==> src/rtl/dlx_pkg.sv <==
// rtl/dlx_pkg.sv - shared opcodes, link register and decode FSM encoding
package dlx_pkg;

  localparam logic [5:0] OP_RTYPE = 6'b000000;
  localparam logic [5:0] OP_J     = 6'b000010;
  localparam logic [5:0] OP_JAL   = 6'b000011;
  localparam logic [5:0] OP_BEQ   = 6'b000100;
  localparam logic [5:0] OP_BNE   = 6'b000101;
  localparam logic [5:0] OP_SW    = 6'b101011;

  localparam int LINK_REG = 31;

  typedef enum logic [1:0] {
    ST_BOOT   = 2'd0,
    ST_RUN    = 2'd1,
    ST_SQUASH = 2'd2
  } state_e;

endpackage

==> src/rtl/register_bank.sv <==
// rtl/register_bank.sv - 2R1W register file, r0 hardwired to zero
// Optional WB_BYPASS_EN forwards the write port onto matching read ports.
module register_bank
  import dlx_pkg::*;
#(
  parameter int DATA_W = 32,
  parameter int REG_AW = 5
) (
  input  logic              clock,
  input  logic              reset,
  input  logic              we_i,
  input  logic [REG_AW-1:0] waddr_i,
  input  logic [DATA_W-1:0] wdata_i,
  input  logic [REG_AW-1:0] raddr_a_i,
  input  logic [REG_AW-1:0] raddr_b_i,
  output logic [DATA_W-1:0] rdata_a_o,
  output logic [DATA_W-1:0] rdata_b_o
);

  localparam int NREGS = 2 ** REG_AW;

  logic [DATA_W-1:0] regs_q [NREGS];
  logic              wr_en;

  assign wr_en = we_i && (waddr_i != '0);

  always_ff @(posedge clock) begin
    if (reset) begin
      for (int i = 0; i < NREGS; i++) regs_q[i] <= '0;
    end else if (wr_en) begin
      regs_q[waddr_i] <= wdata_i;
    end
  end

  always_comb begin
    rdata_a_o = (raddr_a_i == '0) ? '0 : regs_q[raddr_a_i];
    rdata_b_o = (raddr_b_i == '0) ? '0 : regs_q[raddr_b_i];
`ifdef WB_BYPASS_EN
    if (wr_en && (waddr_i == raddr_a_i)) rdata_a_o = wdata_i;
    if (wr_en && (waddr_i == raddr_b_i)) rdata_b_o = wdata_i;
`endif
  end

endmodule

==> src/rtl/instruction_decode.sv <==
// rtl/instruction_decode.sv - ID stage: PC alignment, decode, branch resolve, ID/EX register
// Build option WB_BYPASS_EN enables write-back bypass inside register_bank.
module instruction_decode
  import dlx_pkg::*;
#(
  parameter int PC_W   = 10,
  parameter int DATA_W = 32,
  parameter int REG_AW = 5
) (
  input  logic              clock,
  input  logic              reset,
  input  logic [31:0]       instruc_reg,
  input  logic [PC_W-1:0]   PC_plus_1,
  input  logic              wb_we,
  input  logic [REG_AW-1:0] wb_addr,
  input  logic [DATA_W-1:0] wb_data,
  output logic              PC_sel,
  output logic [PC_W-1:0]   jump_address,
  output logic              ex_valid,
  output logic [5:0]        ex_opcode,
  output logic [5:0]        ex_funct,
  output logic [DATA_W-1:0] ex_rs_data,
  output logic [DATA_W-1:0] ex_rt_data,
  output logic [DATA_W-1:0] ex_imm,
  output logic [REG_AW-1:0] ex_dest,
  output logic              ex_reg_write,
  output logic [PC_W-1:0]   ex_link_pc
);

  state_e            state_q, state_d;
  logic [PC_W-1:0]   pc_q;
  logic [5:0]        opcode, funct;
  logic [REG_AW-1:0] rs, rt, rd, dest;
  logic [DATA_W-1:0] imm_ext, rs_data, rt_data;
  logic              cur_valid, is_rtype, is_j, is_jal, is_beq, is_bne, is_sw;
  logic              eq, take, reg_write;

  register_bank #(.DATA_W(DATA_W), .REG_AW(REG_AW)) u_regs (
    .clock     (clock),
    .reset     (reset),
    .we_i      (wb_we),
    .waddr_i   (wb_addr),
    .wdata_i   (wb_data),
    .raddr_a_i (rs),
    .raddr_b_i (rt),
    .rdata_a_o (rs_data),
    .rdata_b_o (rt_data)
  );

  assign opcode  = instruc_reg[31:26];
  assign funct   = instruc_reg[5:0];
  assign rs      = instruc_reg[21 +: REG_AW];
  assign rt      = instruc_reg[16 +: REG_AW];
  assign rd      = instruc_reg[11 +: REG_AW];
  assign imm_ext = {{(DATA_W-16){instruc_reg[15]}}, instruc_reg[15:0]};

  assign is_rtype = (opcode == OP_RTYPE);
  assign is_j     = (opcode == OP_J);
  assign is_jal   = (opcode == OP_JAL);
  assign is_beq   = (opcode == OP_BEQ);
  assign is_bne   = (opcode == OP_BNE);
  assign is_sw    = (opcode == OP_SW);

  // Gating with reset keeps PC_sel low while reset is held in any state.
  assign cur_valid = (state_q == ST_RUN) && !reset;
  assign eq        = (rs_data == rt_data);
  assign take      = cur_valid && (is_j || is_jal || (is_beq && eq) || (is_bne && !eq));

  assign PC_sel = take;

  always_comb begin
    jump_address = '0;
    if (take) begin
      if (is_j || is_jal) jump_address = instruc_reg[PC_W-1:0];
      else                jump_address = pc_q + imm_ext[PC_W-1:0];
    end
  end

  always_comb begin
    dest = rt;
    if (is_rtype)    dest = rd;
    else if (is_jal) dest = REG_AW'(LINK_REG);
  end

  assign reg_write = !(is_sw || is_beq || is_bne || is_j) && (dest != '0) && cur_valid;

  always_comb begin
    state_d = state_q;
    case (state_q)
      ST_BOOT:   state_d = ST_RUN;
      ST_RUN:    if (take) state_d = ST_SQUASH;
      ST_SQUASH: state_d = ST_RUN;
      default:   state_d = ST_BOOT;
    endcase
  end

  always_ff @(posedge clock) begin
    if (reset) begin
      state_q      <= ST_BOOT;
      pc_q         <= '0;
      ex_valid     <= 1'b0;
      ex_opcode    <= '0;
      ex_funct     <= '0;
      ex_rs_data   <= '0;
      ex_rt_data   <= '0;
      ex_imm       <= '0;
      ex_dest      <= '0;
      ex_reg_write <= 1'b0;
      ex_link_pc   <= '0;
    end else begin
      state_q      <= state_d;
      pc_q         <= PC_plus_1;
      ex_valid     <= cur_valid;
      ex_opcode    <= opcode;
      ex_funct     <= funct;
      ex_rs_data   <= rs_data;
      ex_rt_data   <= rt_data;
      ex_imm       <= imm_ext;
      ex_dest      <= dest;
      ex_reg_write <= reg_write;
      ex_link_pc   <= pc_q;
    end
  end

endmodule

==> config.mk <==
export PLATFORM = ihp-sg13g2
export DESIGN_NAME = instruction_decode
export DESIGN_NICKNAME = d
export VERILOG_FILES = /design/src/rtl/dlx_pkg.sv /design/src/rtl/register_bank.sv /design/src/rtl/instruction_decode.sv
export SDC_FILE = /design/constraint.sdc
export NUM_CORES = 2
export LEC_CHECK = 0
export ABC_AREA = 1
export BUFFER_PORTS_ARGS = -buffer_cell sg13g2_buf_2
export CORE_AREA = 18 18 573 438
export DETAILED_ROUTE_END_ITERATION = 16
export DIE_AREA = 0 0 591 456
export GPL_TIMING_DRIVEN = 0
export PLACE_DENSITY = 0.72
export SLEW_MARGIN = 20
export SYNTH_ARGS = -nofsm -noshare
export SYNTH_HDL_FRONTEND = slang
export SYNTH_HIERARCHICAL = 1
export SYNTH_SLANG_ARGS = --single-unit
export TNS_END_PERCENT = 10
==> constraint.sdc <==
create_clock -name clock -period 3.8 [get_ports clock]
set_input_delay 0.38 -clock clock [delete_from_list [all_inputs] [get_ports clock]]
set_output_delay 0.38 -clock clock [all_outputs]
set_load 0.01 [all_outputs]
==> ihp-sg13g2_excerpts/config.mk <==
# From ihp-sg13g2/config.mk (excerpt)
# The design's config.mk overrides what is set with ?=.
export DONT_USE_CELLS += \
sg13g2_lgcp_1 \
sg13g2_sighold \
sg13g2_slgcp_1 \
sg13g2_dfrbp_2
export IO_PLACER_V ?= Metal2
export IO_PLACER_H ?= Metal3
export CORE_MARGIN ?= 17.5
export PLACE_DENSITY ?= 0.65
export MIN_ROUTING_LAYER    ?= Metal2
export MAX_ROUTING_LAYER    ?= Metal5
==> ihp-sg13g2_excerpts/tech.lef <==
# From ihp-sg13g2/lef/sg13g2_tech.lef (excerpt)
LAYER Metal1
  TYPE ROUTING ;
  DIRECTION HORIZONTAL ;
  PITCH 0.42 ;
  WIDTH 0.16 ;
END Metal1
LAYER Metal2
  TYPE ROUTING ;
  DIRECTION VERTICAL ;
  PITCH 0.48 ;
  WIDTH 0.20 ;
END Metal2
LAYER Metal3
  TYPE ROUTING ;
  DIRECTION HORIZONTAL ;
  PITCH 0.42 ;
  WIDTH 0.20 ;
END Metal3
LAYER Metal4
  TYPE ROUTING ;
  DIRECTION VERTICAL ;
  PITCH 0.48 ;
  WIDTH 0.20 ;
END Metal4
LAYER Metal5
  TYPE ROUTING ;
  DIRECTION HORIZONTAL ;
  PITCH 0.42 ;
  WIDTH 0.20 ;
END Metal5
# From ihp-sg13g2/lef/sg13g2_stdcell.lef (excerpt)
SITE CoreSite
  CLASS CORE ;
  SIZE 0.48 BY 3.78 ;
END CoreSite
==> ihp-sg13g2_excerpts/setRC.tcl <==
# From ihp-sg13g2/setRC.tcl (excerpt)
# Resistance in kohm and capacitance in pF, per um of wire. Final timing uses extracted values instead.
set_layer_rc -layer Metal2 -resistance 2.53519E-03 -capacitance 1.69121E-04
set_layer_rc -layer Metal3 -resistance 1.54329E-03 -capacitance 1.82832E-04
set_layer_rc -layer Metal4 -resistance 6.31424E-04 -capacitance 1.66454E-04
set_layer_rc -layer Metal5 -resistance 6.84051E-04 -capacitance 8.57431E-05
set_wire_rc -signal -resistance 2.07259E-03 -capacitance 1.73072E-04
set_wire_rc -clock -resistance 2.48603E-03 -capacitance 1.44812E-04
==> ihp-sg13g2_excerpts/cells.lib <==
/* Parts of the Liberty data used for synthesis and timing (excerpt, values as in the source).
   Cells: for some kinds of gate, the type with the most instances after synthesis. Some cells of
   the worst setup path after synthesis are included. Delay tables are given for some arcs of that
   path. The other tables are samples, cut to their first index points. Other cells, attributes and
   tables are omitted. */
/* ihp-sg13g2/lib/sg13g2_stdcell_typ_1p20V_25C.lib */
library (sg13g2_stdcell_typ_1p20V_25C) {
  delay_model : table_lookup;
  capacitive_load_unit (1,pf);
  leakage_power_unit : "1pW";
  time_unit : "1ns";
  voltage_unit : "1V";
  nom_temperature : 25;
  nom_voltage : 1.2;
  operating_conditions (sg13g2_stdcell_typ_1p20V_25C) {
    process : 1;
    temperature : 25;
    voltage : 1.2;
  }
  lu_table_template (TIMING_DELAY_7x7ds1) {
    variable_1 : input_net_transition;
    variable_2 : total_output_net_capacitance;
  }
  power_lut_template (passive_POWER_7x1ds1) {
    variable_1 : input_transition_time;
  }
  cell (sg13g2_a21oi_1) {
    area : 9.072;
    cell_leakage_power : 114.477;
    pin (Y) {
      direction : "output";
      function : "!((A1*A2)+B1)";
    }
    pin (A1) {
      direction : "input";
      capacitance : 0.00301392;
    }
    pin (A2) {
      direction : "input";
      capacitance : 0.00304949;
    }
    pin (B1) {
      direction : "input";
      capacitance : 0.00287829;
    }
  }
  cell (sg13g2_buf_8) {
    area : 23.5872;
    pin (X) {
      direction : "output";
      function : "A";
      timing () {
        related_pin : "A";
        timing_sense : positive_unate;
        timing_type : combinational;
        cell_rise (TIMING_DELAY_7x7ds1) {
          index_1 ("0.0186, 0.0966, 0.174, 0.3294, 0.6408, 1.263, 2.5074");
          index_2 ("0.001, 0.1872, 0.312, 0.5184, 0.864, 1.44, 2.4");
          values ( \
            "0.0558704, 0.128711, 0.172578, 0.244419, 0.365035, 0.565099, 0.898737", \
            "0.0936785, 0.167695, 0.211413, 0.283443, 0.403843, 0.604508, 0.938082", \
            "0.118276, 0.194256, 0.23788, 0.309986, 0.430223, 0.630608, 0.964049", \
            "0.153844, 0.234287, 0.277558, 0.348997, 0.468887, 0.668695, 1.00243", \
            "0.202884, 0.292883, 0.335451, 0.406911, 0.526009, 0.725633, 1.05896", \
            "0.269509, 0.377137, 0.419155, 0.489546, 0.608051, 0.806617, 1.13888", \
            "0.359444, 0.487487, 0.536873, 0.606497, 0.725066, 0.923544, 1.25452" \
          );
        }
      }
    }
    pin (A) {
      direction : "input";
      capacitance : 0.00856578;
    }
  }
  cell (sg13g2_dfrbpq_1) {
    area : 48.9888;
    cell_leakage_power : 510.516;
    pin (Q) {
      direction : "output";
      function : "IQ";
    }
    pin (CLK) {
      direction : "input";
      capacitance : 0.00276968;
      internal_power () {
        rise_power (passive_POWER_7x1ds1) {
          index_1 ("0.0186, 0.0966, 0.174");
          values ( \
            "0.0110468, 0.0106605, 0.0106869" \
          );
        }
      }
    }
    pin (D) {
      direction : "input";
      capacitance : 0.00141962;
    }
    pin (RESET_B) {
      direction : "input";
      capacitance : 0.00508666;
    }
    ff (IQ,IQN) {
      clear : "RESET_B'";
      clocked_on : "CLK";
      next_state : "D";
    }
  }
  cell (sg13g2_nand2_1) {
    area : 7.2576;
    cell_leakage_power : 81.2456;
    pin (Y) {
      direction : "output";
      function : "!(A*B)";
    }
    pin (A) {
      direction : "input";
      capacitance : 0.00288593;
    }
    pin (B) {
      direction : "input";
      capacitance : 0.00297812;
    }
  }
  cell (sg13g2_nand2_2) {
    area : 10.8864;
    pin (Y) {
      direction : "output";
      function : "!(A*B)";
      timing () {
        related_pin : "A";
        timing_sense : negative_unate;
        timing_type : combinational;
        cell_fall (TIMING_DELAY_7x7ds1) {
          index_1 ("0.0186, 0.0966, 0.174, 0.3294, 0.6408, 1.263, 2.5074");
          index_2 ("0.001, 0.0468, 0.078, 0.1296, 0.216, 0.36, 0.6");
          values ( \
            "0.027759, 0.128487, 0.194985, 0.3049, 0.488909, 0.795165, 1.30555", \
            "0.0486642, 0.169885, 0.237191, 0.347275, 0.531201, 0.837848, 1.34838", \
            "0.0604594, 0.205843, 0.277278, 0.388975, 0.572965, 0.879277, 1.39052", \
            "0.0763355, 0.262417, 0.345925, 0.467489, 0.655471, 0.962134, 1.4726", \
            "0.099341, 0.346731, 0.452737, 0.598365, 0.809961, 1.12933, 1.64114", \
            "0.131764, 0.467953, 0.607116, 0.796369, 1.05556, 1.42464, 1.97195", \
            "0.178595, 0.631576, 0.82412, 1.07624, 1.41814, 1.88283, 2.53313" \
          );
        }
      }
    }
    pin (A) {
      direction : "input";
      capacitance : 0.00559162;
    }
    pin (B) {
      direction : "input";
      capacitance : 0.00571313;
    }
  }
  cell (sg13g2_nor2b_1) {
    area : 9.072;
    pin (Y) {
      direction : "output";
      function : "!(A+!B_N)";
      timing () {
        related_pin : "B_N";
        timing_sense : positive_unate;
        timing_type : combinational;
        cell_fall (TIMING_DELAY_7x7ds1) {
          index_1 ("0.0186, 0.0966, 0.174, 0.3294, 0.6408, 1.263, 2.5074");
          index_2 ("0.001, 0.0234, 0.039, 0.0648, 0.108, 0.18, 0.3");
          values ( \
            "0.0589287, 0.112919, 0.147915, 0.205441, 0.3015, 0.46138, 0.72774", \
            "0.0923238, 0.147495, 0.182569, 0.240117, 0.336242, 0.49602, 0.762228", \
            "0.113054, 0.169206, 0.204346, 0.261917, 0.358008, 0.517771, 0.78403", \
            "0.141796, 0.200574, 0.23575, 0.293502, 0.38953, 0.549345, 0.81555", \
            "0.180153, 0.243676, 0.279303, 0.336598, 0.432651, 0.592597, 0.858562", \
            "0.227179, 0.300972, 0.337455, 0.394904, 0.490573, 0.650177, 0.915576", \
            "0.280666, 0.371576, 0.412031, 0.471462, 0.567971, 0.728887, 0.994759" \
          );
        }
      }
    }
    pin (A) {
      direction : "input";
      capacitance : 0.00292348;
    }
    pin (B_N) {
      direction : "input";
      capacitance : 0.00226593;
    }
  }
  cell (sg13g2_o21ai_1) {
    area : 9.072;
    cell_leakage_power : 126.64;
    pin (Y) {
      direction : "output";
      function : "!((A1+A2)*B1)";
    }
    pin (A1) {
      direction : "input";
      capacitance : 0.00337155;
    }
    pin (A2) {
      direction : "input";
      capacitance : 0.0033406;
    }
    pin (B1) {
      direction : "input";
      capacitance : 0.00320963;
    }
  }
}
**Word-level counts from Yosys, hierarchy flattened**

Memories as Yosys holds them, arrays and structs flattened.
Cells that the tools add are included.

- Memories: 1
- Logic and storage cells: 62
- Flip-flop bits (word level): 121
- Output and inout port bits: 136
- Memory bits (writable): 1024

- Mux-type cells: 16
- Reductions and logical operators: 24
- Eq/ne operators: 9
- Add/sub/neg operators: 1

Memory list:

| name | depth | width | rd ports | clocked after Yosys merged registers in | wr ports | line | RTL |
|---|---|---|---|---|---|---|---|
| u_regs.regs_q | 32 | 32 | 2 | 0 | 32 | register_bank.sv:22 | `logic [DATA_W-1:0] regs_q [NREGS];` |

Operator list:

| kind | count |
|---|---|
| $mux W32 | 3 |
| $eq A32 B32 Y1 | 1 |
| $reduce_or A32 Y1 | 1 |
| $mux W10 | 2 |
| $mux W5 | 3 |
| $eq A6 B2 Y1 const B | 2 |
| $eq A6 B3 Y1 const B | 2 |
| $add A10 B10 Y10 | 1 |
| $logic_not A5 Y1 | 2 |
| $reduce_bool A5 Y1 | 2 |
| $logic_and A1 B1 Y1 | 7 |
| $eq A6 B6 Y1 const B | 1 |
| $logic_not A6 Y1 | 1 |
| $logic_or A1 B1 Y1 | 6 |
| $mux W1 | 6 |
| $pmux W2 S2 | 1 |
| $logic_not A1 Y1 | 3 |
| $eq A2 B1 Y1 const B | 1 |
| $eq A2 B2 Y1 const B | 1 |
| $logic_not A2 Y1 | 1 |
| $mux W2 | 1 |
| $ne A2 B2 Y1 const B | 1 |
| $reduce_or A2 Y1 | 1 |

**Longest topological paths before layout**

- Word-level depth: 9
- Depth in mapped cells: 25

**Hierarchy**

The synthesis kept the hierarchy.

By module, submodules not included:

| module | instances | area each (µm²) | cells each |
|---|---|---|---|
| register_bank | 1 | 106354.0 | 7783 |
| instruction_decode | 1 | 8585.2 | 444 |

**Worst setup path after synthesis**

OpenSTA, ideal clock, no wires.

- Path type: input to output
- From: input instruc_reg[23]
- To: output jump_address[5]
- Stages: 23
- Buffers on the path: 5
- Slack: 1.129 ns
- Data required time: 3.420 ns
- Data arrival time: 2.291 ns
- Cell sequence: buf_4 -> nor2_2 -> buf_8 -> nand2_1 -> buf_8 -> nor2_1 -> buf_2 -> buf_8 -> nand2_1 -> nand2_1 -> nor2_1 -> nor2b_1 -> nor2_1 -> xnor2_1 -> nand4_1 -> nor4_1 -> nand2b_1 -> xnor2_1 -> o21ai_1 -> nand2_2 -> inv_2 -> o21ai_1 -> a21oi_1

- Cells in the longest elaborated chain, start to end: 8
- Elaborated cells on any way between the ends: 11
- Those cells by class: 1 x eq/ne; 2 x mux; 7 x reduce/logical; 1 x memory

RTL lines:

| item | line | RTL |
|---|---|---|
| start, declared | instruction_decode.sv:12 | `input logic [31:0] instruc_reg,` |
| $mem_v2 Z32 W32 or $logic_not A5 Y1 (tied branches) | - |  |
| $mux W32 (*) | register_bank.sv:36 | `rdata_a_o = (raddr_a_i == '0) ? '0 : regs_q[raddr_a_i];` |
| net rs_data[2] | instruction_decode.sv:34 | `logic [DATA_W-1:0] imm_ext, rs_data, rt_data;` |
| $eq A32 B32 Y1 (*) | instruction_decode.sv:66 | `assign eq = (rs_data == rt_data);` |
| $logic_and A1 B1 Y1 or $logic_not A1 Y1 (tied branches) | instruction_decode.sv:67 | `assign take = cur_valid && (is_j \|\| is_jal \|\| (is_beq && eq) \|\| (is_bne && !eq));` |
| $logic_or A1 B1 Y1 or $logic_and A1 B1 Y1 (tied branches) | instruction_decode.sv:67 |  |
| $logic_or A1 B1 Y1 (*) | instruction_decode.sv:67 |  |
| $logic_and A1 B1 Y1 (*) | instruction_decode.sv:67 |  |
| net PC_sel | instruction_decode.sv:17 | `output logic PC_sel,` |
| $mux W10 (*) | instruction_decode.sv:73 | `if (take) begin` |
| end, declared | instruction_decode.sv:18 | `output logic [PC_W-1:0] jump_address,` |

The timed path passes the listed nets; every way through them passes the cells marked *.

**Final worst setup path**

- From: input instruc_reg[21]
- To: output jump_address[5]

- Cells in the longest elaborated chain, start to end: 8
- Elaborated cells on any way between the ends: 11
- Those cells by class: 1 x eq/ne; 2 x mux; 7 x reduce/logical; 1 x memory

RTL lines:

| item | line |
|---|---|
| $mem_v2 Z32 W32 or $logic_not A5 Y1 (tied branches) | - |
| $mux W32 (*) | register_bank.sv:36 |
| net rs_data[28] | instruction_decode.sv:34 |
| $eq A32 B32 Y1 (*) | instruction_decode.sv:66 |
| $logic_and A1 B1 Y1 or $logic_not A1 Y1 (tied branches) | instruction_decode.sv:67 |
| $logic_or A1 B1 Y1 or $logic_and A1 B1 Y1 (tied branches) | instruction_decode.sv:67 |
| $logic_or A1 B1 Y1 (*) | instruction_decode.sv:67 |
| $logic_and A1 B1 Y1 (*) | instruction_decode.sv:67 |
| $mux W10 (*) | instruction_decode.sv:73 |

Marks and branches as above.

**Cells and area after synthesis, for the excerpt's cell types**

Cells by type:

| cell | count | area of all instances (µm²) |
|---|---|---|
| nand2_1 | 2040 | 14805.5 |
| o21ai_1 | 1664 | 15095.8 |
| dfrbpq_1 | 1107 | 54230.6 |
| a21oi_1 | 592 | 5370.6 |
| nor2b_1 | 212 | 1923.3 |
| nand2_2 | 109 | 1186.6 |
| buf_8 | 41 | 967.1 |
| other types (25) | 2462 | 21359.7 |
| total | 8227 | 114939.2 |

**Worst setup path after synthesis, arc by arc**

OpenSTA, ideal clock, no wires.

- Path type: input to output
- Input arrival: 0.3800 ns

Arc by arc:

| cell | timing arc | edges | input transition (ns) | output load (pF) | cell delay (ns) | output arrival (ns) |
|---|---|---|---|---|---|---|
| buf_4 | A->X | fall->fall | 0.0000 | 0.0192 | 0.0661 | 0.4461 |
| nor2_2 | A->Y | fall->rise | 0.0291 | 0.0087 | 0.0659 | 0.5120 |
| buf_8 | A->X | rise->rise | 0.0552 | 0.0233 | 0.0824 | 0.5944 |
| nand2_1 | A->Y | rise->fall | 0.0268 | 0.0084 | 0.0643 | 0.6588 |
| buf_8 | A->X | fall->fall | 0.0604 | 0.0307 | 0.0935 | 0.7522 |
| nor2_1 | B->Y | fall->rise | 0.0284 | 0.0027 | 0.0482 | 0.8005 |
| buf_2 | A->X | rise->rise | 0.0427 | 0.0233 | 0.1019 | 0.9024 |
| buf_8 | A->X | rise->rise | 0.0589 | 0.0296 | 0.0867 | 0.9891 |
| nand2_1 | A->Y | rise->fall | 0.0299 | 0.0029 | 0.0415 | 1.0306 |
| nand2_1 | B->Y | fall->rise | 0.0332 | 0.0030 | 0.0373 | 1.0679 |
| nor2_1 | A->Y | rise->fall | 0.0286 | 0.0022 | 0.0315 | 1.0994 |
| nor2b_1 | B_N->Y | fall->fall | 0.0226 | 0.0028 | 0.0651 | 1.1645 |
| nor2_1 | B->Y | fall->rise | 0.0234 | 0.0080 | 0.0782 | 1.2427 |
| xnor2_1 | A->Y | rise->rise | 0.0839 | 0.0031 | 0.1054 | 1.3481 |
| nand4_1 | D->Y | rise->fall | 0.0662 | 0.0030 | 0.1150 | 1.4630 |
| nor4_1 | A->Y | fall->rise | 0.0783 | 0.0031 | 0.1608 | 1.6238 |
| nand2b_1 | B->Y | rise->fall | 0.1209 | 0.0051 | 0.0860 | 1.7098 |
| xnor2_1 | B->Y | fall->fall | 0.0542 | 0.0032 | 0.0954 | 1.8052 |
| o21ai_1 | A2->Y | fall->rise | 0.0424 | 0.0092 | 0.1260 | 1.9313 |
| nand2_2 | A->Y | rise->fall | 0.1283 | 0.0225 | 0.1151 | 2.0463 |
| inv_2 | A->Y | fall->rise | 0.0934 | 0.0263 | 0.0838 | 2.1302 |
| o21ai_1 | B1->Y | rise->fall | 0.0712 | 0.0028 | 0.0532 | 2.1834 |
| a21oi_1 | B1->Y | fall->rise | 0.0427 | 0.0100 | 0.1073 | 2.2907 |

- Data arrival time: 2.2907 ns
- Data required time: 3.4200 ns
- Slack: 1.1293 ns

==> flow_metrics.env <==
export IMPL_critPathMaxFanout=8
export IMPL_track_usage=0.246
export IMPL_final_layout_size_suffix_gt1_frac=0.151
export IMPL_final_cell_mix="nand2_1, o21ai_1, dfrbpq_1, tiehi, buf_1"
export IMPL_drv_fanout=2
export IMPL_drc=2
export IMPL_min_path_type="in -> reg"
export IMPL_violations="DRC, fanout limit, setup timing"
export IMPL_port_buffers=208
export IMPL_fmax_mhz=247
export IMPL_rsz0062_at_grt="yes"
export IMPL_synth_seq_area_share=0.472
export IMPL_grt_pass1_wl_um=694000
export IMPL_clk_pin_slew_ps=20
export IMPL_crit_required_ps=3420
export IMPL_wl_per_cell_um=50.9
export IMPL_final_setup_viol_count=12
export IMPL_die_area_um2=269000
export IMPL_dp_final_hpwl_um=437000
export IMPL_grt_overflow_total=0
export IMPL_grt_max_degree=17
export IMPL_via_count=75910
export IMPL_first_pass_iters=14
export IMPL_start_util=0.499
export IMPL_worst_slew_pin_slew_ps=556
export IMPL_grt_antenna_before_repair=4
export IMPL_endpoint_kind="output pin"
export IMPL_die_y_um=456
export IMPL_power_mw=31.0
export IMPL_slew_violations=0
export IMPL_avgSynthCellArea_um2=14.0
export IMPL_critical_path_arrival_ps=3670
export IMPL_synthCells=8227
export IMPL_drt_iter0_markers=11503
export IMPL_row_count=110
export IMPL_core_um2=231000
export IMPL_cts_buffers=188
export IMPL_timing_worst_setup_path_type="in -> out"
export IMPL_n_tap_cell=0
export IMPL_via_per_inst=7.19
export IMPL_final_common_cell="nand2_1"
export IMPL_n_fill_cell=11772
export IMPL_ctsRootBufferMaster="buf_16"
export IMPL_setup_ws_ps=-253
export IMPL_drv_cap=0
export IMPL_multiInputGateArea_um2=49200
export IMPL_die_w_um=591
export IMPL_power_leakage_nw=6280
export IMPL_grt_pass1_vias=67793
export IMPL_synth_main_ff_cell="dfrbpq_1"
export IMPL_ant_nets=0
export IMPL_cts_tree="built"
export IMPL_area_growth_pct=27.0
export IMPL_status="complete, but fails checks"
export IMPL_final_nets=10621
export IMPL_vdd_drop_max_mv=10.9
export IMPL_pin_count=218
export IMPL_fin_skew_ps=22.5
export IMPL_htree_num_levels=5
export IMPL_power_density_nw_per_um2=213
export IMPL_hold_viol=0
export IMPL_synth_area_um2=115000
export IMPL_final_period_utilization=1.07
export IMPL_clockBufferDepth=4
export IMPL_max_slew_margin=0.778
export IMPL_start_kind="primary input"
export IMPL_ys_types=32
export IMPL_ys_warn_count=4
export IMPL_place_ws_ps=-1840
export IMPL_cts_sinks=1107
export IMPL_routed_wl_um=537000
export IMPL_clock_latency_ps=450
export IMPL_gp_congestion=0.699
export IMPL_seq_area_um2=54200
export IMPL_period_minus_slack_ps=4050
export IMPL_ys_seq_elements=1107
-- through the flow --
step / setup TNS, ps / hold WS (ps) / area (um2) / std cells / utilization
after global placement: -6150 / 277 / 125000 / 9540 / 0.542
final: -2750 / 127 / 146000 / 10552 / 0.633
after CTS: 0 / 0.644 / 144000 / 10533 / 0.624
after global routing: -1130 / 13.8 / 146000 / 10550 / 0.633
after floorplan: 0 / 265 / 123000 / 9332 / -
after detailed placement: -22100 / 281 / 130000 / 10204 / 0.563
-- state kept, by name, summed over array words and instances, names as in the netlist --
name and flops:
ex_rt_data 32, ex_reg_write 1, state_q 2, u_regs/regs_q 992, pc_q 10, ex_valid 1
ex_funct 5, ex_dest 5, ex_link_pc 10, ex_rs_data 32, ex_imm 11, ex_opcode 6
-- Yosys cell counts, types with 5 or more instances --
cell         n  share of area
xor2_1      19         0.0024
nor3_1      19         0.0015
nand2_2    109          0.010
inv_2       13        0.00082
a22oi_1    177          0.017
a21oi_1    592          0.047
buf_1      217          0.014
buf_2      273          0.022
and2_1      17         0.0013
nor2_2       9        0.00085
nand3_1    370          0.029
dfrbpq_1  1107           0.47
xnor2_1     17         0.0021
buf_8       41         0.0084
mux2_1       5        0.00079
nand2b_1   134          0.011
nand4_1      8        0.00076
nor2b_1    212          0.017
buf_4      226          0.029
buf_16       9         0.0036
o21ai_1   1664           0.13
inv_1      585          0.028
nand2_1   2040           0.13
nor2_1     347          0.022
-- worst max-delay path, stage by stage --
cell      delay [ps]
buf_4            100
buf_4            130
buf_8            100
buf_8            130
buf_8            110
buf_8            120
buf_4            160
buf_8            140
a22oi_1          170
a21oi_2          150
nor2b_1           70
nor2_2           160
xor2_1           180
nor4_2           340
nand4_1          230
nand2b_2         200
xnor2_1          120
o21ai_1          120
buf_2            110
nand2_2          120
inv_4             70
o21ai_1           50
a21oi_1           80
buf_2            110
-- metal layers --
metal,up-vias,routed length (um),global-route usage
Metal5,-,59200,0.0763
Metal4,2606,90800,0.0808
Metal3,8920,230000,0.409
Metal2,33139,157000,0.418
Metal1,31245,-,-
-- final timing paths --
check                                      from                                  to  slack [ps]  depth (start not counted)
max                             instruc_reg[21]                     jump_address[5]        -250                         24
min                              instruc_reg[8]                ex_imm[8]$_SDFF_PP0_         130                          2
max reg2reg  u_regs/regs_q[19][9]$_SDFFCE_PN0P_             state_q[0]$_SDFFE_PP0P_         270                         30
min reg2reg  u_regs/regs_q[14][1]$_SDFFCE_PN0P_  u_regs/regs_q[14][1]$_SDFFCE_PN0P_         280                          2
-- report_power, final --
group | internal, mW | total (mW) | switching, mW
Sequential | 16.0 | 16.0 | 0.0627
Combinational | 0.998 | 3.36 | 2.36
Clock | 7.66 | 11.7 | 3.99
-- repair_timing --
| item | CTS | global route |
|---|---|---|
| gates resized for setup | 793 | 251 |
| gates cloned | 0 | 0 |
| hold buffers | 26 | 0 |
| endpoints found under the setup margin | 13 | 13 |
| pin swaps | 67 | 57 |
| setup buffers | 104 | 30 |
| hold endpoints to repair | 26 | 0 |
-- cell families (layout without fill, tap and decap cells) --
group	after synthesis	count (layout)	share of synthesized area
xor+xnor	36	36	0.00455
simple gates	3276	3276	0.223
flops	1107	1107	0.472
mux	5	5	0.000789
other cells	2	1110	0.000126
compound gates	2434	2434	0.195
buf+inv	1367	2584	0.105
-- area by class of cell --
| class | count | area share |
|---|---|---|
| Inverter | 601 | 0.0230 |
| Clock buffer | 200 | 0.0621 |
| Buffer | 762 | 0.0692 |
| Sequential cell | 1107 | 0.372 |
| Tie cell | 1107 | 0.0550 |
| Multi-Input combinational cell | 5751 | 0.337 |
| Antenna cell | 3 | 0.000112 |
| Timing Repair Buffer | 1021 | 0.0819 |
(Power assumes the default switching activity.)
